This run uses the IHP SG13G2 PDK with a modified .lib file. The gates' delay, capacitance and power values were changed, so the results differ from those of the original IHP SG13G2. The other PDK files (.lef, .gds, wire RC) are unchanged.

`src/rtl/syn_wm8731_cfg_seq.sv`:
```
// syn_wm8731_cfg_seq - WM8731 codec init sequencer.
//
// Walks a fixed WM8731 register table and programs a downstream I2C master
// over its local-bus slave port for each entry: device address, data word,
// trigger. It then polls STATUS until the transfer completes. A NACK retries
// the entry up to P_MAX_RETRY times before the run aborts.
//
// Ports:
//   clk_ir, rst_ir      clock, async active-high reset
//   cfg_start_ir        start pulse (ignored while busy)
//   cfg_busy_or         run in progress
//   cfg_done_or         sticky, last run completed
//   cfg_err_or          sticky, last run aborted on NACK
//   cfg_idx_or          current / last table index
//   i2cm_*              local-bus master: addr, wr/rd strobes, write data,
//                       wr/rd valid acks, read data
//
// State | meaning
// ------+---------------------------------------------------------------
// IDLE  | waiting for cfg_start_ir
// PRE_RD| read STATUS; a transfer may still be running from before reset
// PRE_GP| wait P_POLL_GAP cycles, then re-read STATUS
// WR_CDV| write CLK_DIV (once per run)
// WR_DEV| write device address
// WR_DAT| write table[idx]
// WR_TRG| write STATUS (starts the transfer, clears NACK)
// GAP   | wait P_POLL_GAP cycles so the master has left its idle state
// RD_ST | read STATUS: busy / ok / NACK
// NEXT  | advance idx or finish
// FIN   | run completed, drop busy, set done
// ABORT | retries exhausted, drop busy, set err
module syn_wm8731_cfg_seq #(
  parameter logic [7:0]  P_DEV_ADDR  = 8'h34,
  parameter logic [7:0]  P_CLK_DIV   = 8'hFF,
  parameter int unsigned P_POLL_GAP  = 4,
  parameter int unsigned P_MAX_RETRY = 3,
  parameter logic [7:0]  P_STAT_REG  = 8'h00,
  parameter logic [7:0]  P_ADDR_REG  = 8'h01,
  parameter logic [7:0]  P_DATA_REG  = 8'h02,
  parameter logic [7:0]  P_CDIV_REG  = 8'h03
) (
  input  logic        clk_ir,
  input  logic        rst_ir,
  input  logic        cfg_start_ir,
  output logic        cfg_busy_or,
  output logic        cfg_done_or,
  output logic        cfg_err_or,
  output logic [3:0]  cfg_idx_or,
  output logic [7:0]  i2cm_addr_or,
  output logic        i2cm_wr_en_or,
  output logic [15:0] i2cm_wr_data_or,
  output logic        i2cm_rd_en_or,
  input  logic        i2cm_wr_valid_ir,
  input  logic        i2cm_rd_valid_ir,
  input  logic [15:0] i2cm_rd_data_ir
);

  typedef enum logic [3:0] {
    S_IDLE, S_PRE_RD, S_PRE_GAP, S_WR_CDIV, S_WR_DEV, S_WR_DATA,
    S_WR_TRIG, S_GAP, S_RD_STAT, S_NEXT, S_FIN, S_ABORT
  } state_t;

  localparam logic [3:0] GAP_LAST  = 4'(P_POLL_GAP - 1);
  localparam logic [1:0] RETRY_MAX = 2'(P_MAX_RETRY);

  state_t      state_q, state_d;
  logic        pend_q, pend_d;     // strobe issued, waiting for its valid
  logic [3:0]  idx_q, idx_d;
  logic [1:0]  retry_q, retry_d;
  logic [3:0]  gap_q, gap_d;
  logic        busy_q, busy_d;
  logic        done_q, done_d;
  logic        err_q, err_d;

  logic        wr_state;
  state_t      wr_next;
  logic        gap_state;
  state_t      gap_next;

  // Data word = {reg[6:0], val[8:0]}
  function automatic logic [15:0] tbl(input logic [3:0] i);
    case (i)
      4'd0:    tbl = {7'd15, 9'h000};
      4'd1:    tbl = {7'd6,  9'h010};
      4'd2:    tbl = {7'd0,  9'h017};
      4'd3:    tbl = {7'd1,  9'h017};
      4'd4:    tbl = {7'd4,  9'h012};
      4'd5:    tbl = {7'd5,  9'h000};
      4'd6:    tbl = {7'd7,  9'h042};
      4'd7:    tbl = {7'd8,  9'h000};
      4'd8:    tbl = {7'd9,  9'h001};
      default: tbl = 16'h0000;
    endcase
  endfunction

  always_ff @(posedge clk_ir or posedge rst_ir) begin
    if (rst_ir) begin
      state_q <= S_IDLE;
      pend_q  <= 1'b0;
      idx_q   <= '0;
      retry_q <= '0;
      gap_q   <= '0;
      busy_q  <= 1'b0;
      done_q  <= 1'b0;
      err_q   <= 1'b0;
    end else begin
      state_q <= state_d;
      pend_q  <= pend_d;
      idx_q   <= idx_d;
      retry_q <= retry_d;
      gap_q   <= gap_d;
      busy_q  <= busy_d;
      done_q  <= done_d;
      err_q   <= err_d;
    end
  end

  always_comb begin
    state_d         = state_q;
    pend_d          = pend_q;
    idx_d           = idx_q;
    retry_d         = retry_q;
    gap_d           = '0;
    busy_d          = busy_q;
    done_d          = done_q;
    err_d           = err_q;
    i2cm_addr_or    = '0;
    i2cm_wr_data_or = '0;
    i2cm_wr_en_or   = 1'b0;
    i2cm_rd_en_or   = 1'b0;
    wr_state        = 1'b0;
    wr_next         = S_IDLE;
    gap_state       = 1'b0;
    gap_next        = S_IDLE;

    case (state_q)
      S_IDLE: begin
        if (cfg_start_ir) begin
          done_d  = 1'b0;
          err_d   = 1'b0;
          idx_d   = '0;
          retry_d = '0;
          busy_d  = 1'b1;
          pend_d  = 1'b0;
          state_d = S_PRE_RD;
        end
      end
      S_PRE_RD, S_RD_STAT: begin
        i2cm_addr_or  = P_STAT_REG;
        i2cm_rd_en_or = ~pend_q;
        if (!pend_q) begin
          pend_d = 1'b1;
        end else if (i2cm_rd_valid_ir) begin
          pend_d = 1'b0;
          if (state_q == S_PRE_RD) begin
            state_d = i2cm_rd_data_ir[0] ? S_PRE_GAP : S_WR_CDIV;
          end else if (i2cm_rd_data_ir[0]) begin
            state_d = S_GAP;
          end else if (!i2cm_rd_data_ir[1]) begin
            state_d = S_NEXT;
          end else if (retry_q < RETRY_MAX) begin
            retry_d = retry_q + 2'd1;
            state_d = S_WR_DEV;
          end else begin
            state_d = S_ABORT;
          end
        end
      end
      S_PRE_GAP: begin
        gap_state = 1'b1;
        gap_next  = S_PRE_RD;
      end
      S_WR_CDIV: begin
        wr_state        = 1'b1;
        wr_next         = S_WR_DEV;
        i2cm_addr_or    = P_CDIV_REG;
        i2cm_wr_data_or = {8'h00, P_CLK_DIV};
      end
      S_WR_DEV: begin
        wr_state        = 1'b1;
        wr_next         = S_WR_DATA;
        i2cm_addr_or    = P_ADDR_REG;
        i2cm_wr_data_or = {8'h00, P_DEV_ADDR};
      end
      S_WR_DATA: begin
        wr_state        = 1'b1;
        wr_next         = S_WR_TRIG;
        i2cm_addr_or    = P_DATA_REG;
        i2cm_wr_data_or = tbl(idx_q);
      end
      S_WR_TRIG: begin
        wr_state        = 1'b1;
        wr_next         = S_GAP;
        i2cm_addr_or    = P_STAT_REG;
        i2cm_wr_data_or = 16'h0000;
      end
      S_GAP: begin
        gap_state = 1'b1;
        gap_next  = S_RD_STAT;
      end
      S_NEXT: begin
        retry_d = '0;
        if (idx_q == 4'd8) begin
          state_d = S_FIN;
        end else begin
          idx_d   = idx_q + 4'd1;
          state_d = S_WR_DEV;
        end
      end
      S_FIN: begin
        busy_d  = 1'b0;
        done_d  = 1'b1;
        state_d = S_IDLE;
      end
      S_ABORT: begin
        busy_d  = 1'b0;
        err_d   = 1'b1;
        state_d = S_IDLE;
      end
      default: state_d = S_IDLE;
    endcase

    // Shared write handshake: strobe once, hold addr/data until wr_valid.
    if (wr_state) begin
      i2cm_wr_en_or = ~pend_q;
      if (!pend_q) begin
        pend_d = 1'b1;
      end else if (i2cm_wr_valid_ir) begin
        pend_d  = 1'b0;
        state_d = wr_next;
      end
    end

    // Shared wait counter; saturates rather than wrapping.
    if (gap_state) begin
      if (gap_q >= GAP_LAST) begin
        state_d = gap_next;
      end else begin
        gap_d = (gap_q == 4'hF) ? gap_q : gap_q + 4'd1;
      end
    end
  end

  assign cfg_busy_or = busy_q;
  assign cfg_done_or = done_q;
  assign cfg_err_or  = err_q;
  assign cfg_idx_or  = idx_q;

endmodule

```
`config.mk`:
```
export PLATFORM = ihp-sg13g2
export DESIGN_NAME = syn_wm8731_cfg_seq
export DESIGN_NICKNAME = d
export VERILOG_FILES = /design/src/rtl/syn_wm8731_cfg_seq.sv
export SDC_FILE = /design/constraint.sdc
export NUM_CORES = 1
export LEC_CHECK = 0
export BUFFER_PORTS_ARGS = -buffer_cell sg13g2_buf_2
export CORE_MARGIN = 20
export CORE_UTILIZATION = 55
export CTS_CLUSTER_DIAMETER = 120
export DETAILED_ROUTE_END_ITERATION = 8
export GPL_TIMING_DRIVEN = 0
export LIB_FILES = /design/modified/sg13g2_stdcell_typ_1p20V_25C.lib
export MAX_ROUTING_LAYER = Metal4
export PLACE_DENSITY = 0.86
export SYNTH_ARGS = -nofsm -noshare
export SYNTH_HDL_FRONTEND = slang
export SYNTH_SLANG_ARGS = --single-unit
```
`constraint.sdc`:
```
create_clock -name clk_ir -period 2.3 [get_ports clk_ir]
set_input_delay 0.46 -clock clk_ir [delete_from_list [all_inputs] [get_ports clk_ir]]
set_output_delay 0.46 -clock clk_ir [all_outputs]
set_load 0.01 [all_outputs]
```
`ihp-sg13g2_excerpts/config.mk`:
```
# Excerpt of ihp-sg13g2/config.mk
# A value set with ?= is a default, which the design's own settings replace.
export DONT_USE_CELLS += \
sg13g2_lgcp_1 \
sg13g2_sighold \
sg13g2_slgcp_1 \
sg13g2_dfrbp_2
export MIN_ROUTING_LAYER    ?= Metal2
export MAX_ROUTING_LAYER    ?= Metal5
```
`ihp-sg13g2_excerpts/tech.lef`:
```
# Excerpt of ihp-sg13g2/lef/sg13g2_tech.lef
LAYER Metal1
  TYPE ROUTING ;
  DIRECTION HORIZONTAL ;
  PITCH 0.42 ;
  WIDTH 0.16 ;
END Metal1
LAYER Metal2
  TYPE ROUTING ;
  DIRECTION VERTICAL ;
  PITCH 0.48 ;
  WIDTH 0.20 ;
END Metal2
LAYER Metal3
  TYPE ROUTING ;
  DIRECTION HORIZONTAL ;
  PITCH 0.42 ;
  WIDTH 0.20 ;
END Metal3
LAYER Metal4
  TYPE ROUTING ;
  DIRECTION VERTICAL ;
  PITCH 0.48 ;
  WIDTH 0.20 ;
END Metal4
LAYER Metal5
  TYPE ROUTING ;
  DIRECTION HORIZONTAL ;
  PITCH 0.42 ;
  WIDTH 0.20 ;
END Metal5
# Excerpt of ihp-sg13g2/lef/sg13g2_stdcell.lef
SITE CoreSite
  CLASS CORE ;
  SIZE 0.48 BY 3.78 ;
END CoreSite
```
`ihp-sg13g2_excerpts/setRC.tcl`:
```
# Excerpt of ihp-sg13g2/setRC.tcl
# Resistance in kohm and capacitance in pF, per um of wire. Final timing uses extracted values instead.
set_layer_rc -layer Metal2 -resistance 2.53519E-03 -capacitance 1.69121E-04
set_layer_rc -layer Metal3 -resistance 1.54329E-03 -capacitance 1.82832E-04
set_layer_rc -layer Metal4 -resistance 6.31424E-04 -capacitance 1.66454E-04
set_layer_rc -layer Metal5 -resistance 6.84051E-04 -capacitance 8.57431E-05
set_wire_rc -signal -resistance 2.07259E-03 -capacitance 1.73072E-04
set_wire_rc -clock -resistance 2.48603E-03 -capacitance 1.44812E-04
```
`ihp-sg13g2_excerpts/modified/cells.lib`:
```
/* modified .lib: these are not the original PDK's values */
/* An excerpt, not the whole library; the values are the modified ones that the flow read. Cells:
   for some kinds of gate, the type with the most instances after synthesis (run 1). Some cells of
   the worst setup path after synthesis (run 1) are included. Delay tables are given for some arcs
   of that path, cut to the rows and columns near its slews and loads. The other tables are samples,
   cut to their first index points. Other cells, attributes and tables are omitted. */
/* /design/modified/sg13g2_stdcell_typ_1p20V_25C.lib (modified) */
library (sg13g2_stdcell_typ_1p20V_25C) {
  delay_model : table_lookup;
  capacitive_load_unit (1,pf);
  leakage_power_unit : "1pW";
  time_unit : "1ns";
  voltage_unit : "1V";
  input_threshold_pct_fall : 50;
  input_threshold_pct_rise : 50;
  nom_voltage : 1.2;
  output_threshold_pct_fall : 50;
  output_threshold_pct_rise : 50;
  slew_lower_threshold_pct_fall : 20;
  slew_lower_threshold_pct_rise : 20;
  slew_upper_threshold_pct_fall : 80;
  slew_upper_threshold_pct_rise : 80;
  power_lut_template (POWER_7x7ds1) {
    variable_1 : input_transition_time;
    variable_2 : total_output_net_capacitance;
  }
  lu_table_template (TIMING_DELAY_7x7ds1) {
    variable_1 : input_net_transition;
    variable_2 : total_output_net_capacitance;
  }
  power_lut_template (passive_POWER_7x1ds1) {
    variable_1 : input_transition_time;
  }
  cell (sg13g2_a21oi_1) {
    area : 9.072;
    cell_leakage_power : 92.7264;
    pin (Y) {
      direction : "output";
      function : "!((A1*A2)+B1)";
      max_capacitance : 0.3;
      timing () {
        related_pin : "A1";
        timing_sense : negative_unate;
        timing_type : combinational;
        cell_rise (TIMING_DELAY_7x7ds1) {
          index_1 ("0.0186, 0.0966");
          index_2 ("0.001, 0.0234, 0.039");
          values ( \
            "0.0342444, 0.130453, 0.196177", \
            "0.0530329, 0.154148, 0.220182" \
          );
        }
      }
      internal_power () {
        related_pin : "B1";
        rise_power (POWER_7x7ds1) {
          index_1 ("0.0186, 0.0966, 0.174");
          index_2 ("0.001, 0.0234, 0.039");
          values ( \
            "0.00218273, 0.00261823, 0.00257806", \
            "0.00212488, 0.00237601, 0.00242276", \
            "0.00227476, 0.0023015, 0.00235942" \
          );
        }
      }
    }
    pin (A1) {
      direction : "input";
      capacitance : 0.0029235;
    }
    pin (A2) {
      direction : "input";
      capacitance : 0.00295801;
    }
    pin (B1) {
      direction : "input";
      capacitance : 0.00279194;
    }
  }
  cell (sg13g2_and2_1) {
    area : 9.072;
    cell_leakage_power : 83.9421;
    pin (X) {
      direction : "output";
      function : "(A*B)";
      max_capacitance : 0.3;
      timing () {
        related_pin : "A";
        timing_sense : positive_unate;
        timing_type : combinational;
        cell_rise (TIMING_DELAY_7x7ds1) {
          index_1 ("0.0186, 0.0966, 0.174");
          index_2 ("0.001, 0.0234");
          values ( \
            "0.0682864, 0.139134", \
            "0.101442, 0.173292", \
            "0.123199, 0.195901" \
          );
        }
      }
    }
    pin (A) {
      direction : "input";
      capacitance : 0.0019832;
    }
    pin (B) {
      direction : "input";
      capacitance : 0.00197817;
    }
  }
  cell (sg13g2_buf_1) {
    area : 7.2576;
    cell_leakage_power : 73.9124;
    pin (X) {
      direction : "output";
      function : "A";
      max_capacitance : 0.3;
      timing () {
        related_pin : "A";
        timing_sense : positive_unate;
        timing_type : combinational;
        cell_fall (TIMING_DELAY_7x7ds1) {
          index_1 ("0.0186, 0.0966");
          index_2 ("0.001, 0.0234");
          values ( \
            "0.0595491, 0.121917", \
            "0.0965939, 0.160614" \
          );
        }
      }
    }
    pin (A) {
      direction : "input";
      capacitance : 0.00210495;
    }
  }
  cell (sg13g2_dfrbpq_1) {
    area : 48.9888;
    cell_leakage_power : 255.258;
    pin (Q) {
      direction : "output";
      function : "IQ";
      max_capacitance : 0.3;
      timing () {
        related_pin : "CLK";
        timing_sense : non_unate;
        timing_type : rising_edge;
        cell_fall (TIMING_DELAY_7x7ds1) {
          index_1 ("0.0186, 0.0966");
          index_2 ("0.001, 0.0234");
          values ( \
            "0.152742, 0.207027", \
            "0.189975, 0.244384" \
          );
        }
      }
    }
    pin (CLK) {
      direction : "input";
      capacitance : 0.00238192;
      internal_power () {
        rise_power (passive_POWER_7x1ds1) {
          index_1 ("0.0186, 0.0966");
          values ( \
            "0.0148027, 0.0142851" \
          );
        }
      }
    }
    pin (D) {
      direction : "input";
      capacitance : 0.00122087;
    }
    pin (RESET_B) {
      direction : "input";
      capacitance : 0.00437453;
    }
    ff (IQ,IQN) {
      clear : "RESET_B'";
      clocked_on : "CLK";
      next_state : "D";
    }
  }
  cell (sg13g2_inv_1) {
    area : 5.4432;
    cell_leakage_power : 39.692;
    pin (Y) {
      direction : "output";
      function : "!(A)";
      max_capacitance : 0.3;
    }
    pin (A) {
      direction : "input";
      capacitance : 0.00295347;
    }
  }
  cell (sg13g2_inv_2) {
    area : 7.2576;
    pin (Y) {
      direction : "output";
      function : "!(A)";
      max_capacitance : 0.6;
      timing () {
        related_pin : "A";
        timing_sense : negative_unate;
        timing_type : combinational;
        cell_rise (TIMING_DELAY_7x7ds1) {
          index_1 ("0.0186, 0.0966");
          index_2 ("0.001, 0.0468");
          values ( \
            "0.0187759, 0.0885172", \
            "0.0353467, 0.133052" \
          );
        }
      }
    }
    pin (A) {
      direction : "input";
      capacitance : 0.00584513;
    }
  }
  cell (sg13g2_nand2_1) {
    area : 7.2576;
    cell_leakage_power : 47.9349;
    pin (Y) {
      direction : "output";
      function : "!(A*B)";
      max_capacitance : 0.3;
    }
    pin (A) {
      direction : "input";
      capacitance : 0.00277049;
    }
    pin (B) {
      direction : "input";
      capacitance : 0.002859;
    }
  }
  cell (sg13g2_nand2b_1) {
    area : 9.072;
    pin (Y) {
      direction : "output";
      function : "!(!A_N*B)";
      max_capacitance : 0.3;
      timing () {
        related_pin : "B";
        timing_sense : negative_unate;
        timing_type : combinational;
        cell_fall (TIMING_DELAY_7x7ds1) {
          index_1 ("0.0186, 0.0966");
          index_2 ("0.001, 0.0234, 0.039");
          values ( \
            "0.0333128, 0.116605, 0.172887", \
            "0.0538288, 0.14781, 0.204905" \
          );
        }
      }
    }
    pin (A_N) {
      direction : "input";
      capacitance : 0.00215249;
    }
    pin (B) {
      direction : "input";
      capacitance : 0.00290436;
    }
  }
  cell (sg13g2_nor2_1) {
    area : 7.2576;
    cell_leakage_power : 60.5342;
    pin (Y) {
      direction : "output";
      function : "!(A+B)";
      max_capacitance : 0.3;
      timing () {
        related_pin : "A";
        timing_sense : negative_unate;
        timing_type : combinational;
        cell_rise (TIMING_DELAY_7x7ds1) {
          index_1 ("0.0186, 0.0966, 0.174");
          index_2 ("0.001, 0.0234, 0.039");
          values ( \
            "0.0352362, 0.14525, 0.220665", \
            "0.0551129, 0.171394, 0.247062", \
            "0.0659131, 0.194205, 0.270838" \
          );
        }
      }
    }
    pin (A) {
      direction : "input";
      capacitance : 0.0022501;
    }
    pin (B) {
      direction : "input";
      capacitance : 0.0021601;
    }
  }
  cell (sg13g2_o21ai_1) {
    area : 9.072;
    cell_leakage_power : 79.7832;
    pin (Y) {
      direction : "output";
      function : "!((A1+A2)*B1)";
      max_capacitance : 0.3;
      timing () {
        related_pin : "A1";
        timing_sense : negative_unate;
        timing_type : combinational;
        cell_rise (TIMING_DELAY_7x7ds1) {
          index_1 ("0.0186, 0.0966, 0.174");
          index_2 ("0.001, 0.0234, 0.039");
          values ( \
            "0.078873, 0.26388, 0.390561", \
            "0.112511, 0.302118, 0.429133", \
            "0.134383, 0.334843, 0.462323" \
          );
        }
      }
      internal_power () {
        related_pin : "B1";
        rise_power (POWER_7x7ds1) {
          index_1 ("0.0186, 0.0966, 0.174");
          index_2 ("0.001, 0.0234, 0.039");
          values ( \
            "0.00208863, 0.002722, 0.0027126", \
            "0.00189948, 0.00243091, 0.00247898", \
            "0.00208235, 0.00225251, 0.00242068" \
          );
        }
      }
    }
    pin (A1) {
      direction : "input";
      capacitance : 0.0034727;
    }
    pin (A2) {
      direction : "input";
      capacitance : 0.00344082;
    }
    pin (B1) {
      direction : "input";
      capacitance : 0.00330592;
    }
  }
  cell (sg13g2_or2_1) {
    area : 9.072;
    cell_leakage_power : 82.7244;
    pin (X) {
      direction : "output";
      function : "(A+B)";
      max_capacitance : 0.3;
      timing () {
        related_pin : "B";
        timing_sense : positive_unate;
        timing_type : combinational;
        cell_fall (TIMING_DELAY_7x7ds1) {
          index_1 ("0.0186, 0.0966");
          index_2 ("0.001, 0.0234");
          values ( \
            "0.1058, 0.185478", \
            "0.145112, 0.225854" \
          );
        }
      }
    }
    pin (A) {
      direction : "input";
      capacitance : 0.00214781;
    }
    pin (B) {
      direction : "input";
      capacitance : 0.00199849;
    }
  }
  cell (sg13g2_tielo) {
    area : 7.2576;
    cell_leakage_power : 47.4354;
    pin (L_LO) {
      direction : "output";
      function : "0";
    }
  }
  cell (sg13g2_xnor2_1) {
    area : 14.5152;
    cell_leakage_power : 155.814;
    pin (Y) {
      direction : "output";
      function : "!(A^B)";
      max_capacitance : 0.3;
      timing () {
        related_pin : "A";
        timing_sense : non_unate;
        timing_type : combinational;
        cell_rise (TIMING_DELAY_7x7ds1) {
          index_1 ("0.0186, 0.0966, 0.174");
          index_2 ("0.001, 0.0234");
          values ( \
            "0.0478686, 0.164045", \
            "0.0721053, 0.192353", \
            "0.0871615, 0.216803" \
          );
        }
      }
    }
    pin (A) {
      direction : "input";
      capacitance : 0.00404769;
    }
    pin (B) {
      direction : "input";
      capacitance : 0.00366358;
    }
  }
}
```
(results with the modified .lib)
# Word level (Yosys, flattened, before mapping)
# Memory sizes are Yosys's and may differ from the RTL's.
# Cells that the tools add are included.
# totals
romBits,144
inputBits,21
ff_bits,18
out_inout_bits,33
word_cells,102
mem_count,1
# classes
eq_ne,22
muxes,49
n_bitwise,1
order_cmp,2
add_sub_neg,3
n_reduce_logical,16
# memory_table
name,words,width,read_ports,rd_ports_with_merged_regs,write_ports,line_no,source
(no name shown),16,9,1,0,0,82,case (i)
# ops
op,n
$mux 4,18
$pmux 16 s3,1
$eq 4x4->1 const B,6
$eq 4x3->1 const B,4
$ne 2x2->1 const B,8
$pmux 4 s2,2
$pmux 4 s4,1
$mux 2,7
$mux 1,13
$pmux 2 s3,2
$pmux 3 s4,1
$add 4x1->4 const B,2
$eq 4x2->1 const B,2
$pmux 1 s2,4
$reduce_and 8->1,1
$reduce_bool 2->1,4
$reduce_and 2->1,3
$reduce_or 2->1,3
$reduce_or 6->1,1
$eq 4x1->1 const B,1
$ge 4x2->1 const B,1
$logic_not 4->1,1
$reduce_or 4->1,1
$ne 3x3->1 const B,1
5 further kinds,5

# Logic depth before layout (Yosys ltp)
# Gate-level depths: netlist (run 1).
# logic_depth
depth_word,13
mapped_depth,7
ltp_nobuf,5

# Least setup slack after synthesis (run 1)
# Ideal clock, no wire load.
# synth_timing
path_kind,reg-to-output
from,register state_q[2]
to,output i2cm_wr_data_or[7]
path_slack_ns,1.037
required_ns,1.840
path_buffers,3
stages_incl_launch_ff,8
arrival_time_ns,0.803
cell_sequence,dfrbpq_1 -> buf_8 -> inv_2 -> nand2b_1 -> or2_1 -> buf_1 -> inv_1 -> buf_1
# synth_between
elab_chain_cells,2
word_cells_on_any_way,4
cone_classes,eq/ne: 3; mux: 1
# synth_rtl
element,line_no,source
start: declaration,66,"state_t state_q, state_d;"
start signal: assignment,107,state_q <= state_d;
$eq 4x3->1 / $eq 4x2->1 (equally long branches),136,case (state_q)
$pmux 16 s3 (*),136,
end: declaration,51,"output logic [15:0] i2cm_wr_data_or,"
# Mark *: on every way between the ends. The rest lies on a longest branch, timed or not.

# Worst setup path in the final report (run 1)
# layout_timing
from,register state_q[0]
to,output i2cm_wr_data_or[6]
# Same word-level chain as after synthesis.

# Use of the excerpt's cells after synthesis (run 1)
# synth_cells_by_type
cell,n,area_um2
o21ai_1,24,217.7
a21oi_1,23,208.7
nand2_1,21,152.4
nor2_1,21,152.4
dfrbpq_1,16,783.8
buf_1,15,108.9
inv_1,13,70.8
and2_1,5,45.4
xnor2_1,3,43.5
nand2b_1,3,27.2
or2_1,3,27.2
inv_2,1,7.3
tielo,1,7.3
types not in the excerpt (17),49,576.8
all cells,198,2429.3

# Worst setup path after synthesis (run 1), arc by arc
# Ideal clock, no wire load.
# synth_path_start
path_kind,reg-to-output
launch_clk_at_ns,0.0000
# synth_path_arcs
cell,pins,edge_in_out,in_slew_ns,fanout,output_load_pF,arc_delay_ns
dfrbpq_1,CLK to Q,rise to fall,0.0000,1,0.0078,0.1604
buf_8,A to X,fall to fall,0.0338,10,0.0336,0.0924
inv_2,A to Y,fall to rise,0.0322,5,0.0171,0.0480
nand2b_1,B to Y,rise to fall,0.0462,4,0.0108,0.0786
or2_1,B to X,fall to fall,0.0678,1,0.0021,0.1345
buf_1,A to X,fall to fall,0.0323,5,0.0153,0.1060
inv_1,A to Y,fall to rise,0.0636,2,0.0121,0.0738
buf_1,A to X,rise to rise,0.0672,1,0.0100,0.1096
# synth_path_end
arrival_time_ns,0.8032
required_ns,1.8400
path_slack_ns,1.0368

(results with the modified .lib)
==> Flow_metrics.wiki, run 1 <==
{| class="wikitable"
! Metric !! Value
|-
| Number of levels the H-tree was split into || 2
|-
| Final Cycle Share || 83.1%
|-
| Biggest area consumer among synthesized cells || sg13g2_dfrbpq_1
|-
| Mean instance size in the synthesized netlist || between 10 and 15 um^2
|-
| Most frequent standard cell in the layout excluding fill and tap cells || sg13g2_buf_2
|-
| Post-Syn Instances || between 150 and 200
|-
| Number of vias per cell || 5.91
|-
| Pre-Repair DR Iteration Count || 4
|-
| Multi-input logic area || 1360 um^2
|-
| Post-detailed-route wirelength per cell || 21.0 um
|-
| Minimum clock period after layout || ~1.9 ns
|-
| Worst min-delay path category || flip-flop to flip-flop
|-
| Wl on Metal2 || 2440 um
|-
| RSZ-0062 raised after global routing || false
|-
| Number of slew-limit violations in the final report || 0
|-
| Total number of yosys warnings || 1
|-
| Peak supply drop || between 6 and 7 mV
|-
| Static power due to leakage || ~0.064 uW
|-
| Clk Latency, worst-skew pair || roughly 0.21 ns
|-
| FF-to-FF path depth || 7
|-
| Worst path arrival time || between 1 and 1.5 ns
|-
| Via count of the first global-routing pass || between 1000 and 1500
|-
| Max Cap Viol || 0
|-
| Routed wl Metal4 || roughly 210 um
|-
| Crit start category || flip-flop
|-
| Via count of the routed design || around 1500
|-
| Filler cell count || just over 200
|-
| Overall die area || between 10000 and 15000 um^2
|-
| Commonest cells after routing, fill and taps aside || sg13g2_buf_2 (36), sg13g2_buf_1 (25), sg13g2_o21ai_1 (24)
|-
| IO Count || 54
|-
| Diode count || 0
|-
| Total count of hold-check failures in the final report || 0
|-
| Worst clock skew || 0.00463 ns
|-
| Relative slew slack || between 90% and 100%
|-
| Worst hold stages || 2
|-
| Inserted Clock Buffers || 5
|-
| Register area share after synthesis || between 30% and 40%
|-
| Number of distinct standard cells referenced by the synthesized netlist || 30
|-
| Pwr dens || roughly 510 nW/um^2
|-
| Tapcells inserted || 0
|-
| Netlist area before placement || 2430 um^2
|-
| Max Fclk || 523 MHz
|-
| Maximum number of pins on one net before global-route repair || 9
|-
| Instance count after placement with tap cells included || around 250
|-
| Number of setup buffers added after CTS || 0
|-
| GRT Resource Usage Total || roughly a tenth
|-
| Total negative slack || 0 ns
|-
| Starting Density || about three fifths
|-
| Post-synthesis register bit count || 16
|-
| Number of gates resized after CTS || 0
|-
| Outcome || finished clean
|-
| CP Capture Type || output pin
|-
| Clk slew on worst S/H paths || ~0.050 ns
|-
| Largest fanout of any net on the critical path || 8
|-
| Buffer cell driving the clock tree root || sg13g2_buf_2
|-
| Area growth from synthesis to layout || 18.4%
|-
| Initial detailed-routing violation count || between 80 and 90
|-
| Maximum number of buffers from clock root to sink || 2
|-
| Quantity of I/O buffers inserted on ports || 29
|-
| Core Area || between 4000 and 5000 um^2
|-
| Clock Sinks || 16
|-
| Final weighted congestion of routability-driven global placement || 0.684
|-
| Total area of sequential cells || 784 um^2
|-
| Fraction of final layout cells sized beyond drive strength 1 || a little under a fifth
|-
| Routed Metal3 length || between 2000 and 3000 um
|-
| Endpoints failing setup || 0
|-
| DRC violations left || 0
|-
| Startpoint-to-endpoint class of the critical path || flip-flop to output pin
|-
| Number of hold buffers added after cts || 0
|-
| Antenna-violating nets left || 0
|-
| Worst EP required || between 1.5 and 2 ns
|-
| Row count || 16
|-
| CTS tree || built
|-
| Initial antenna violation count || 0
|-
| Routed wire length || roughly 5300 um
|-
| Worst slew pin tran || about 0.23 ns
|-
| Aggregate global routing overflow || 0
|-
| Final instance count without filler cells || 251
|-
| Number of max-fanout violations in the final report || 0
|-
| Net count, final || 274
|-
| Biggest area contributors in the synthesized netlist || sg13g2_dfrbpq_1 (32%), sg13g2_o21ai_1 (9.0%), sg13g2_a21oi_1 (8.6%), sg13g2_nand2_1 (6.3%), sg13g2_nor2_1 (6.3%)
|-
| Final HPWL DP || ~4300 um
|-
| Portion of synthesized cell area occupied by the leading cell type || about a third
|-
| Global-route wire length before repair || between 8000 and 9000 um
|-
| Die Y || 106 um
|-
| Horizontal extent of the die || between 100 and 150 um
|}
## flip-flops by register name (all words and copies together) (netlist names)
| signal | count |
|---|---|
| state_q | 4 |
| gap_q | 2 |
| retry_q | 2 |
| cfg_done_or | 1 |
| cfg_idx_or | 4 |
| cfg_err_or | 1 |
| cfg_busy_or | 1 |
| pend_q | 1 |
## layout make-up
class                   count  share of cell area, %
plain buffers              20                   6.88
clock buffers               5                   1.58
inverters                  14                   2.71
multi-input cells         147                   47.4
flip-flops and latches     16                   27.3
tie cells                  10                   2.52
repair buffers             39                   11.7
## where the power goes
group	internal [uW]	total [uW]	switching, uW
registers	640	701	60.8
logic	316	654	337
clock network	59.8	117	57.2
total	1020	1470	455
## metal layers
layer   track usage, %  vias up  share of wire (%)
Metal1               -      771                  -
Metal2            16.1      659                 46
Metal3            12.0       54                 50
Metal4          0.0876        0                4.0
Metal5               -        -                  0
## critical path, cell delays in order (launching register included)
cell	delay (ns)
sg13g2_dfrbpq_1	0.26
sg13g2_buf_8	0.12
sg13g2_buf_1	0.18
sg13g2_nor2b_2	0.20
sg13g2_nand3_1	0.20
sg13g2_o21ai_1	0.16
sg13g2_buf_2	0.13
## metrics by stage
step	power (uW)	hold WS (ns)	util (%)	cell area (um^2)	setup slack, ns
2_1_floorplan	1120	0.246	-	2490	1.04
3_5_place_dp	1350	0.265	70.7	2830	0.653
3_3_place_gp	1320	0.254	68.8	2760	0.872
6_report	1470	0.276	71.8	2880	0.390
5_1_grt	1560	0.292	71.8	2880	0.278
4_1_cts	1470	0.279	71.8	2880	0.407
## logic make-up (layout without fill, tap and decap cells)
| logic type | count (synthesis) | count (layout) | share of synthesized area (%) |
|---|---|---|---|
| and+or+nand+nor | 87 | 87 | 31.7 |
| AOI/OAI and AO/OA | 56 | 56 | 22.0 |
| buffers and inverters | 34 | 78 | 11.4 |
| DFF | 16 | 16 | 32.3 |
| xor gates and xnor gates | 4 | 4 | 2.39 |
| other | 1 | 10 | 0.299 |
## path summary, 6_finish.rpt
check                                 start            endpoint  slack [ns]
worst max-delay path             state_q[0]  i2cm_wr_data_or[6]        0.39
worst min-delay path            cfg_done_or         cfg_done_or        0.28
worst max register to register   state_q[0]       cfg_idx_or[2]        1.05
worst min register to register  cfg_done_or         cfg_done_or        0.28
max in group asynchronous            rst_ir       cfg_idx_or[0]        1.54
min in group asynchronous            rst_ir       cfg_idx_or[2]        0.74
## synthesized netlist by cell type
| cell type | count |
|---|---|
| sg13g2_nor2b_1 | 5 |
| sg13g2_or2_1 | 3 |
| sg13g2_buf_8 | 3 |
| sg13g2_nand3_1 | 6 |
| sg13g2_o21ai_1 | 24 |
| sg13g2_nand4_1 | 4 |
| sg13g2_nor2b_2 | 2 |
| sg13g2_a22oi_1 | 5 |
| sg13g2_dfrbpq_1 | 16 |
| sg13g2_a21o_1 | 2 |
| sg13g2_inv_1 | 13 |
| sg13g2_nand2_1 | 21 |
| sg13g2_a21oi_1 | 23 |
| sg13g2_and2_1 | 5 |
| sg13g2_xor2_1 | 1 |
| sg13g2_and4_1 | 1 |
| sg13g2_a221oi_1 | 2 |
| sg13g2_nor3_2 | 2 |
| sg13g2_buf_2 | 2 |
| sg13g2_nand3b_1 | 3 |
| sg13g2_nor4_1 | 1 |
| sg13g2_nor3_1 | 6 |
| sg13g2_and3_1 | 1 |
| sg13g2_nand2b_1 | 3 |
| sg13g2_nor2_2 | 3 |
| sg13g2_inv_2 | 1 |
| sg13g2_nor2_1 | 21 |
| sg13g2_tielo | 1 |
| sg13g2_xnor2_1 | 3 |
| sg13g2_buf_1 | 15 |
(Power assumes the default switching activity.)
==> run 2, diff against run 1 <==
--- a/config.mk
+++ b/config.mk
@@ -5,15 +5,16 @@
 export SDC_FILE = /design/constraint.sdc
 export NUM_CORES = 1
 export LEC_CHECK = 0
+export ABC_AREA = 1
 export BUFFER_PORTS_ARGS = -buffer_cell sg13g2_buf_2
 export CORE_MARGIN = 20
-export CORE_UTILIZATION = 55
+export CORE_UTILIZATION = 45
 export CTS_CLUSTER_DIAMETER = 120
 export DETAILED_ROUTE_END_ITERATION = 8
 export GPL_TIMING_DRIVEN = 0
 export LIB_FILES = /design/modified/sg13g2_stdcell_typ_1p20V_25C.lib
 export MAX_ROUTING_LAYER = Metal4
-export PLACE_DENSITY = 0.86
+export PLACE_DENSITY = 0.77
 export SYNTH_ARGS = -nofsm -noshare
 export SYNTH_HDL_FRONTEND = slang
 export SYNTH_SLANG_ARGS = --single-unit
==> constraint.sdc (replaced) <==
create_clock -name clk_ir -period 1.7 [get_ports clk_ir]
set_input_delay 0.34 -clock clk_ir [delete_from_list [all_inputs] [get_ports clk_ir]]
set_output_delay 0.34 -clock clk_ir [all_outputs]
set_load 0.01 [all_outputs]
(results with the modified .lib)
==> Flow_metrics.wiki, run 2 <==
{| class="wikitable"
! Metric !! Value
|-
| Total count of hold-check failures in the final report || 0 (unchanged)
|-
| Maximum number of buffers from clock root to sink || 2 (unchanged)
|-
| Total area of sequential cells || 784 um^2 (unchanged)
|-
| Relative slew slack || 90.9% (+0.28 points)
|-
| Netlist area before placement || 2210 um^2 (-9.0%)
|-
| Number of max-fanout violations in the final report || 0 (unchanged)
|-
| Worst slew pin tran || 0.227 ns (-0.00696 ns)
|-
| Routed wire length || 4460 um (-15%)
|-
| Total number of yosys warnings || 1 (unchanged)
|-
| Total negative slack || 0 ns (unchanged)
|-
| Initial antenna violation count || 0 (unchanged)
|-
| Static power due to leakage || 0.0948 uW (+48%)
|-
| Clock share of power || 11.1% (+3.1 points)
|-
| Peak supply drop || 6.84 mV (+3.4%)
|-
| Clock Sinks || 16 (unchanged)
|-
| GRT Resource Usage Total || 7.56% (-2.1 points)
|-
| Worst min-delay path category || flip-flop to flip-flop
|-
| Inserted Clock Buffers || 5 (unchanged)
|-
| PnR Total Power || 2040 uW (+39%)
|-
| IO Count || 54 (unchanged)
|-
| Number of levels the H-tree was split into || 2 (unchanged)
|-
| Antenna-violating nets left || 0 (unchanged)
|-
| Global-route wire length before repair || 7210 um (-16%)
|-
| Net count, final || 254 (-7.3%)
|-
| Most frequent standard cell in the layout excluding fill and tap cells || sg13g2_buf_2
|-
| Starting Density || 49.5% (-11 points)
|-
| Clk slew on worst S/H paths || 0.04 ns (about the same)
|-
| Diode count || 0 (unchanged)
|-
| Number of vias per cell || 5.10 (-14%)
|-
| Area growth from synthesis to layout || 18.8%
|-
| Switching Fraction || 29.3% (-1.7 points)
|-
| Routed Metal3 length || 1890 um (-28%)
|-
| Pwr dens || 776 nW/um^2 (+52%)
|-
| Number of setup buffers added after CTS || 0 (unchanged)
|-
| Routed wl Metal4 || 25 um (-88%)
|-
| Post-Syn Instances || 186 (-6.1%)
|-
| Switching Power || 597 uW (+31%)
|-
| Slowest cell delay on critical path || 0.26 ns (about the same)
|-
| Aggregate global routing overflow || 0 (unchanged)
|-
| Tapcells inserted || 0 (unchanged)
|-
| Number of slew-limit violations in the final report || 0 (unchanged)
|-
| Final instance count without filler cells || 231 (-8.0%)
|-
| Worst EP required || 1.36 ns (-0.48 ns)
|-
| Post-synth top cells || sg13g2_nand2_1 (28), sg13g2_nor2_1 (23), sg13g2_inv_1 (21)
|-
| Startpoint-to-endpoint class of the critical path || flip-flop to output pin
|-
| Relative contribution of sequential cells to total power || 50.1% (+2.5 points)
|-
| Crit start category || flip-flop
|-
| DRC violations left || 0 (unchanged)
|-
| Via count of the first global-routing pass || 1238 (-14%)
|-
| Overall die area || 12100 um^2 (+7.0%)
|-
| Number of gates resized after CTS || 0 (unchanged)
|-
| Register area share after synthesis || 35.4% (+3.2 points)
|-
| CTS tree || built
|-
| Clk Latency, worst-skew pair || 0.21 ns (about the same)
|-
| Wl on Metal2 || 2540 um (+4.5%)
|-
| Final weighted congestion of routability-driven global placement || 0.650 (-5.1%)
|-
| Most repeated cell in the gate-level netlist after synthesis || sg13g2_nand2_1
|-
| Internal Pwr Total || 1440 uW (+42%)
|-
| Largest fanout of any net on the critical path || 5 (-3)
|-
| CP Capture Type || output pin
|-
| Family of cells with the greatest summed delay on the critical path || flip-flops
|-
| Via count of the routed design || 1179 (-21%)
|-
| Commonest cells after routing, fill and taps aside || sg13g2_buf_2 (29), sg13g2_nand2_1 (28), sg13g2_nor2_1 (23)
|-
| Instance count after placement with tap cells included || 226 (-8.1%)
|-
| Pre-Repair DR Iteration Count || 4 (unchanged)
|-
| Number of distinct standard cells referenced by the synthesized netlist || 24 (-20%)
|-
| Biggest area consumer among synthesized cells || sg13g2_dfrbpq_1
|-
| Buffer cell driving the clock tree root || sg13g2_buf_4
|-
| Portion of synthesized cell area occupied by the leading cell type || 35.4% (+3.2 points)
|-
| Max Fclk || 706 MHz
|-
| Endpoints failing setup || 0 (unchanged)
|-
| Worst clock skew || 0.00275 ns (-0.00188 ns)
|-
| Die Y || 110 um (+3.4%)
|-
| Buffers plus inverters on the worst setup path || 2 (-1)
|-
| Biggest area contributors in the synthesized netlist || sg13g2_dfrbpq_1 (35%), sg13g2_nand2_1 (9.2%), sg13g2_nor2_1 (7.5%), sg13g2_nor2_2 (6.4%), sg13g2_nand2_2 (5.4%)
|-
| Multi-input logic area || 1150 um^2 (-16%)
|-
| Crit path cell chain || inv_4, nor2_2, nand2_2, nor2_2, a21oi_1, o21ai_1, buf_2
|-
| Worst path arrival time || 1.08 ns (-0.37 ns)
|-
| Combinational cell fraction of total power || 38.8% (-5.6 points)
|-
| Final Cycle Share || approximately 83%
|-
| Post-synthesis register bit count || 16 (unchanged)
|-
| Quantity of I/O buffers inserted on ports || 29 (unchanged)
|-
| Post-detailed-route wirelength per cell || 19.3 um (-8.0%)
|-
| Initial detailed-routing violation count || 51 (-40%)
|-
| Flop2flop setup slack || 0.77 ns (-0.28 ns)
|-
| Row count || 17 (+1)
|-
| Maximum number of pins on one net before global-route repair || 9 (unchanged)
|-
| Filler cell count || 274 (+35%)
|-
| Top FF cell, synth || sg13g2_dfrbpq_1
|-
| Most frequent CP cell || sg13g2_nor2_2
|-
| Outcome || finished clean
|-
| Max Cap Viol || 0 (unchanged)
|-
| Fraction of final layout cells sized beyond drive strength 1 || 30.3% (+12 points)
|-
| Final HPWL DP || 3720 um (-14%)
|-
| RSZ-0062 raised after global routing || false
|-
| Mean instance size in the synthesized netlist || 11.9 um^2 (-3.1%)
|-
| Horizontal extent of the die || 110 um (+3.4%)
|-
| Master of the slowest instance on the critical path || sg13g2_dfrbpq_1
|-
| Number of hold buffers added after cts || 0 (unchanged)
|-
| Core Area || 4470 um^2 (+12%)
|-
| Minimum clock period after layout || between 1 and 1.5 ns
|}
[run 2: worst paths after layout]
kind,cells past startpoint,start,end
worst max register to register,10,state_q[0],state_q[0]
worst max-delay path,7,state_q[0],i2cm_wr_data_or[0]
min in group asynchronous,3,rst_ir,cfg_idx_or[2]
worst min-delay path,1,gap_q[0],gap_q[0]
max in group asynchronous,3,rst_ir,retry_q[1]
worst min register to register,1,gap_q[0],gap_q[0]
[run 2: per-layer routing]
| metal | global-route usage, % | vias up | share of wire [%] |
|---|---|---|---|
| Metal1 | - | 662 | - |
| Metal4 | 0 | 0 | 0.56 |
| Metal5 | - | - | 0 |
| Metal3 | 8.48 | 12 | 42 |
| Metal2 | 13.9 | 505 | 57 |
[run 2: kinds of logic (layout without fill, tap and decap cells)]
logic type,count (synthesis),count (layout),share of synthesized area [%]
buf+inv,42,78,12.4
simple gates,96,96,37.8
compound gates,28,28,12.1
flops,16,16,35.4
other cells,1,10,0.328
xor+xnor,3,3,1.97
[run 2: per-stage QoR]
step	cell area [um^2]	setup slack, ns	util (%)	hold WS (ns)
detailed placement	2550	0.510	57.1	0.249
global route	2630	0.178	58.7	0.279
global placement	2540	0.502	56.8	0.242
CTS	2630	0.275	58.7	0.261
finish	2630	0.284	58.7	0.259
floorplan	2280	0.690	-	0.229
[run 2: power by group through the flow]
stage	clock [uW]	sequential, uW	combinational, uW
detailed placement	0	1030	796
global route	247	1040	879
CTS	231	1020	801
floorplan	0	1020	488
finish	226	1020	791
global placement	0	1030	792
[run 2: layout make-up]
class | count | share of cell area [%]
plain buffers | 12 | 3.31
clock buffers | 5 | 2.76
inverters | 30 | 7.11
multi-input cells | 127 | 43.6
flip-flops and latches | 16 | 29.8
tie cells | 10 | 2.76
repair buffers | 31 | 10.6
==> run 3, diff against run 2 <==
==> constraint.sdc (replaced) <==
create_clock -name clk_ir -period 1.2 [get_ports clk_ir]
set_input_delay 0.24 -clock clk_ir [delete_from_list [all_inputs] [get_ports clk_ir]]
set_output_delay 0.24 -clock clk_ir [all_outputs]
set_load 0.01 [all_outputs]
(results with the modified .lib)
==> Flow_metrics.wiki, run 3 (synthesized netlist as in run 2, its figures left out) <==
{| class="wikitable"
! Metric !! Value
|-
| Outcome || finished clean
|-
| CTS tree || built
|-
| Worst slew pin tran || 0.227 ns (-0.000422 ns)
|-
| Filler cell count || 254 (-7.3%)
|-
| Initial detailed-routing violation count || 69 (+35%)
|-
| Number of vias per cell || 5.16 (+1.0%)
|-
| Switching Fraction || 29.2% (-0.11 points)
|-
| Buffers plus inverters on the worst setup path || 2 (unchanged)
|-
| Minimum clock period after layout || between 1 and 1.5 ns
|-
| Reg-to-Reg End || retry_q[1]
|-
| Crit start category || flip-flop
|-
| Instance count after placement with tap cells included || 226 (unchanged)
|-
| Worst setup endpoint || i2cm_wr_data_or[6]
|-
| Most frequent standard cell in the layout excluding fill and tap cells || sg13g2_buf_2
|-
| Relative slew slack || 90.9% (about the same)
|-
| Worst EP required || 0.96 ns (-0.40 ns)
|-
| Aggregate global routing overflow || 0 (unchanged)
|-
| Hold path startpoint || gap_q[0]
|-
| Max Fclk || approximately 830 MHz
|-
| Clk slew on worst S/H paths || 0.04 ns (about the same)
|-
| Area growth from synthesis to layout || 27.6%
|-
| Multi-input logic area || 1160 um^2 (+1.6%)
|-
| Utilization after layout || 63.1% (+4.4 points)
|-
| Net count, final || 271 (+6.7%)
|-
| CP Capture Type || output pin
|-
| Worst clock skew || 0.00279 ns (+0.0000396 ns)
|-
| Quantity of I/O buffers inserted on ports || 29 (unchanged)
|-
| Combinational cell fraction of total power || 42.6% (+3.8 points)
|-
| Global-route wire length before repair || 7570 um (+5.0%)
|-
| Endpoints failing setup || 0 (unchanged)
|-
| Total count of hold-check failures in the final report || 0 (unchanged)
|-
| Inserted Clock Buffers || 5 (unchanged)
|-
| Initial antenna violation count || 0 (unchanged)
|-
| Relative contribution of sequential cells to total power || 47.1% (-3.0 points)
|-
| Buffer cell driving the clock tree root || sg13g2_buf_4
|-
| Die Y || 110 um (unchanged)
|-
| Routed wire length || 4840 um (+8.5%)
|-
| Final instance count without filler cells || 248 (+7.4%)
|-
| Worst path arrival time || 0.96 ns (-0.12 ns)
|-
| Static power due to leakage || 0.0880 uW (-7.2%)
|-
| Family of cells with the greatest summed delay on the critical path || simple AND/OR/NAND/NOR gates
|-
| Pwr dens || 1100 nW/um^2 (+41%)
|-
| Startpoint-to-endpoint class of the critical path || flip-flop to output pin
|-
| Maximum number of buffers from clock root to sink || 2 (unchanged)
|-
| Flop2flop setup slack || 0.19 ns (-0.58 ns)
|-
| FF-to-FF path depth || 10 (unchanged)
|-
| Final Cycle Share || between 90 and 100%
|-
| Slowest cell delay on critical path || 0.20 ns (-0.06 ns)
|-
| Final weighted congestion of routability-driven global placement || 0.650 (unchanged)
|-
| Horizontal extent of the die || 110 um (unchanged)
|-
| Pre-Repair DR Iteration Count || 4 (unchanged)
|-
| Internal Pwr Total || 2190 uW (+52%)
|-
| Crit path cell chain || inv_4, nor2_2, nand2_2, nor2_2, nand2_2, o21ai_1, buf_2
|-
| Final HPWL DP || 3720 um (unchanged)
|-
| Number of slew-limit violations in the final report || 0 (unchanged)
|-
| Clock share of power || 10.3% (-0.8 points)
|-
| Fraction of final layout cells sized beyond drive strength 1 || 34.3% (+4.0 points)
|-
| Largest fanout of any net on the critical path || 4 (-1)
|-
| Maximum number of pins on one net before global-route repair || 9 (unchanged)
|-
| Via count of the first global-routing pass || 1297 (+4.8%)
|-
| Worst Setup SP || state_q[0]
|-
| RSZ-0062 raised after global routing || true
|-
| Number of levels the H-tree was split into || 2 (unchanged)
|-
| Master of the slowest instance on the critical path || sg13g2_dfrbpq_2
|-
| Number of max-fanout violations in the final report || 0 (unchanged)
|-
| DRC violations left || 0 (unchanged)
|-
| Worst min-delay path category || flip-flop to flip-flop
|-
| Number of hold buffers added after cts || 0 (unchanged)
|-
| Tapcells inserted || 0 (unchanged)
|-
| Post-detailed-route wirelength per cell || 19.5 um (+1.0%)
|-
| IO Count || 54 (unchanged)
|-
| Clk Latency, worst-skew pair || 0.21 ns (about the same)
|-
| Diode count || 0 (unchanged)
|-
| Overall die area || 12100 um^2 (unchanged)
|-
| Starting Density || 49.5% (unchanged)
|-
| Core Area || 4470 um^2 (unchanged)
|-
| Max Cap Viol || 0 (unchanged)
|-
| Critical register-to-register path startpoint || state_q[0]
|-
| Antenna-violating nets left || 0 (unchanged)
|-
| Commonest cells after routing, fill and taps aside || sg13g2_buf_2 (31), sg13g2_nand2_1 (28), sg13g2_buf_1 (27)
|-
| Peak supply drop || 11.1 mV (+63%)
|-
| Number of cells on the critical path || 7 (unchanged)
|-
| Total area of sequential cells || 797 um^2 (+1.6%)
|-
| Via count of the routed design || 1279 (+8.5%)
|-
| Clock Sinks || 16 (unchanged)
|-
| GRT Resource Usage Total || 7.94% (+0.38 points)
|-
| Row count || 17 (unchanged)
|-
| Switching Power || 903 uW (+51%)
|}
## run 3: area by class of cell
type,count,area share (%)
Buffer,11,2.83
Multi-Input combinational cell,127,41.3
Inverter,30,6.81
Sequential cell,16,28.2
Clock buffer,5,2.57
Tie cell,10,2.57
Timing Repair Buffer,49,15.7
## run 3: through the flow
| step | cell area, um^2 | hold slack [ns] | worst slack (ns) | setup TNS (ns) | total power (uW) |
|---|---|---|---|---|---|
| 4_1_cts | 2720 | 0.261 | 0.00000311 | 0 | 3020 |
| 6_report | 2820 | 0.259 | 0.000796 | 0 | 3100 |
| 5_1_grt | 2820 | 0.279 | -0.0822 | -0.373 | 3280 |
| 3_5_place_dp | 2550 | 0.249 | 0.110 | 0 | 2590 |
| 2_1_floorplan | 2280 | 0.229 | 0.290 | 0 | 2130 |
| 3_3_place_gp | 2540 | 0.242 | 0.102 | 0 | 2580 |
## run 3: how the worst min path moves through the flow
stage | end | slack, ns | depth (start not counted)
2_1_floorplan | gap_q[0] | 0.23 | 1
3_3_place_gp | gap_q[0] | 0.24 | 1
3_5_place_dp | gap_q[0] | 0.25 | 1
4_1_cts | gap_q[0] | 0.26 | 1
5_1_grt | gap_q[0] | 0.28 | 1
6_report | gap_q[0] | 0.26 | 1
## run 3: power by group through the flow
stage	logic (uW)	clock network (uW)	registers, uW
after global placement	1120	0	1450
final	1320	320	1460
after floorplan	692	0	1440
after global routing	1450	350	1480
after CTS	1250	327	1440
after detailed placement	1130	0	1460
## run 3: timing repair
action	4_1_cts	5_1_grt
pin swaps	3	7
gates resized for setup	5	10
setup buffers	8	10
setup endpoints to repair	10	13
## run 3: metal layers
layer | GRT usage [%] | routed length (um)
Metal4 | 0.275 | 179
Metal2 | 14.5 | 2680
Metal5 | - | 0
Metal3 | 8.74 | 1980
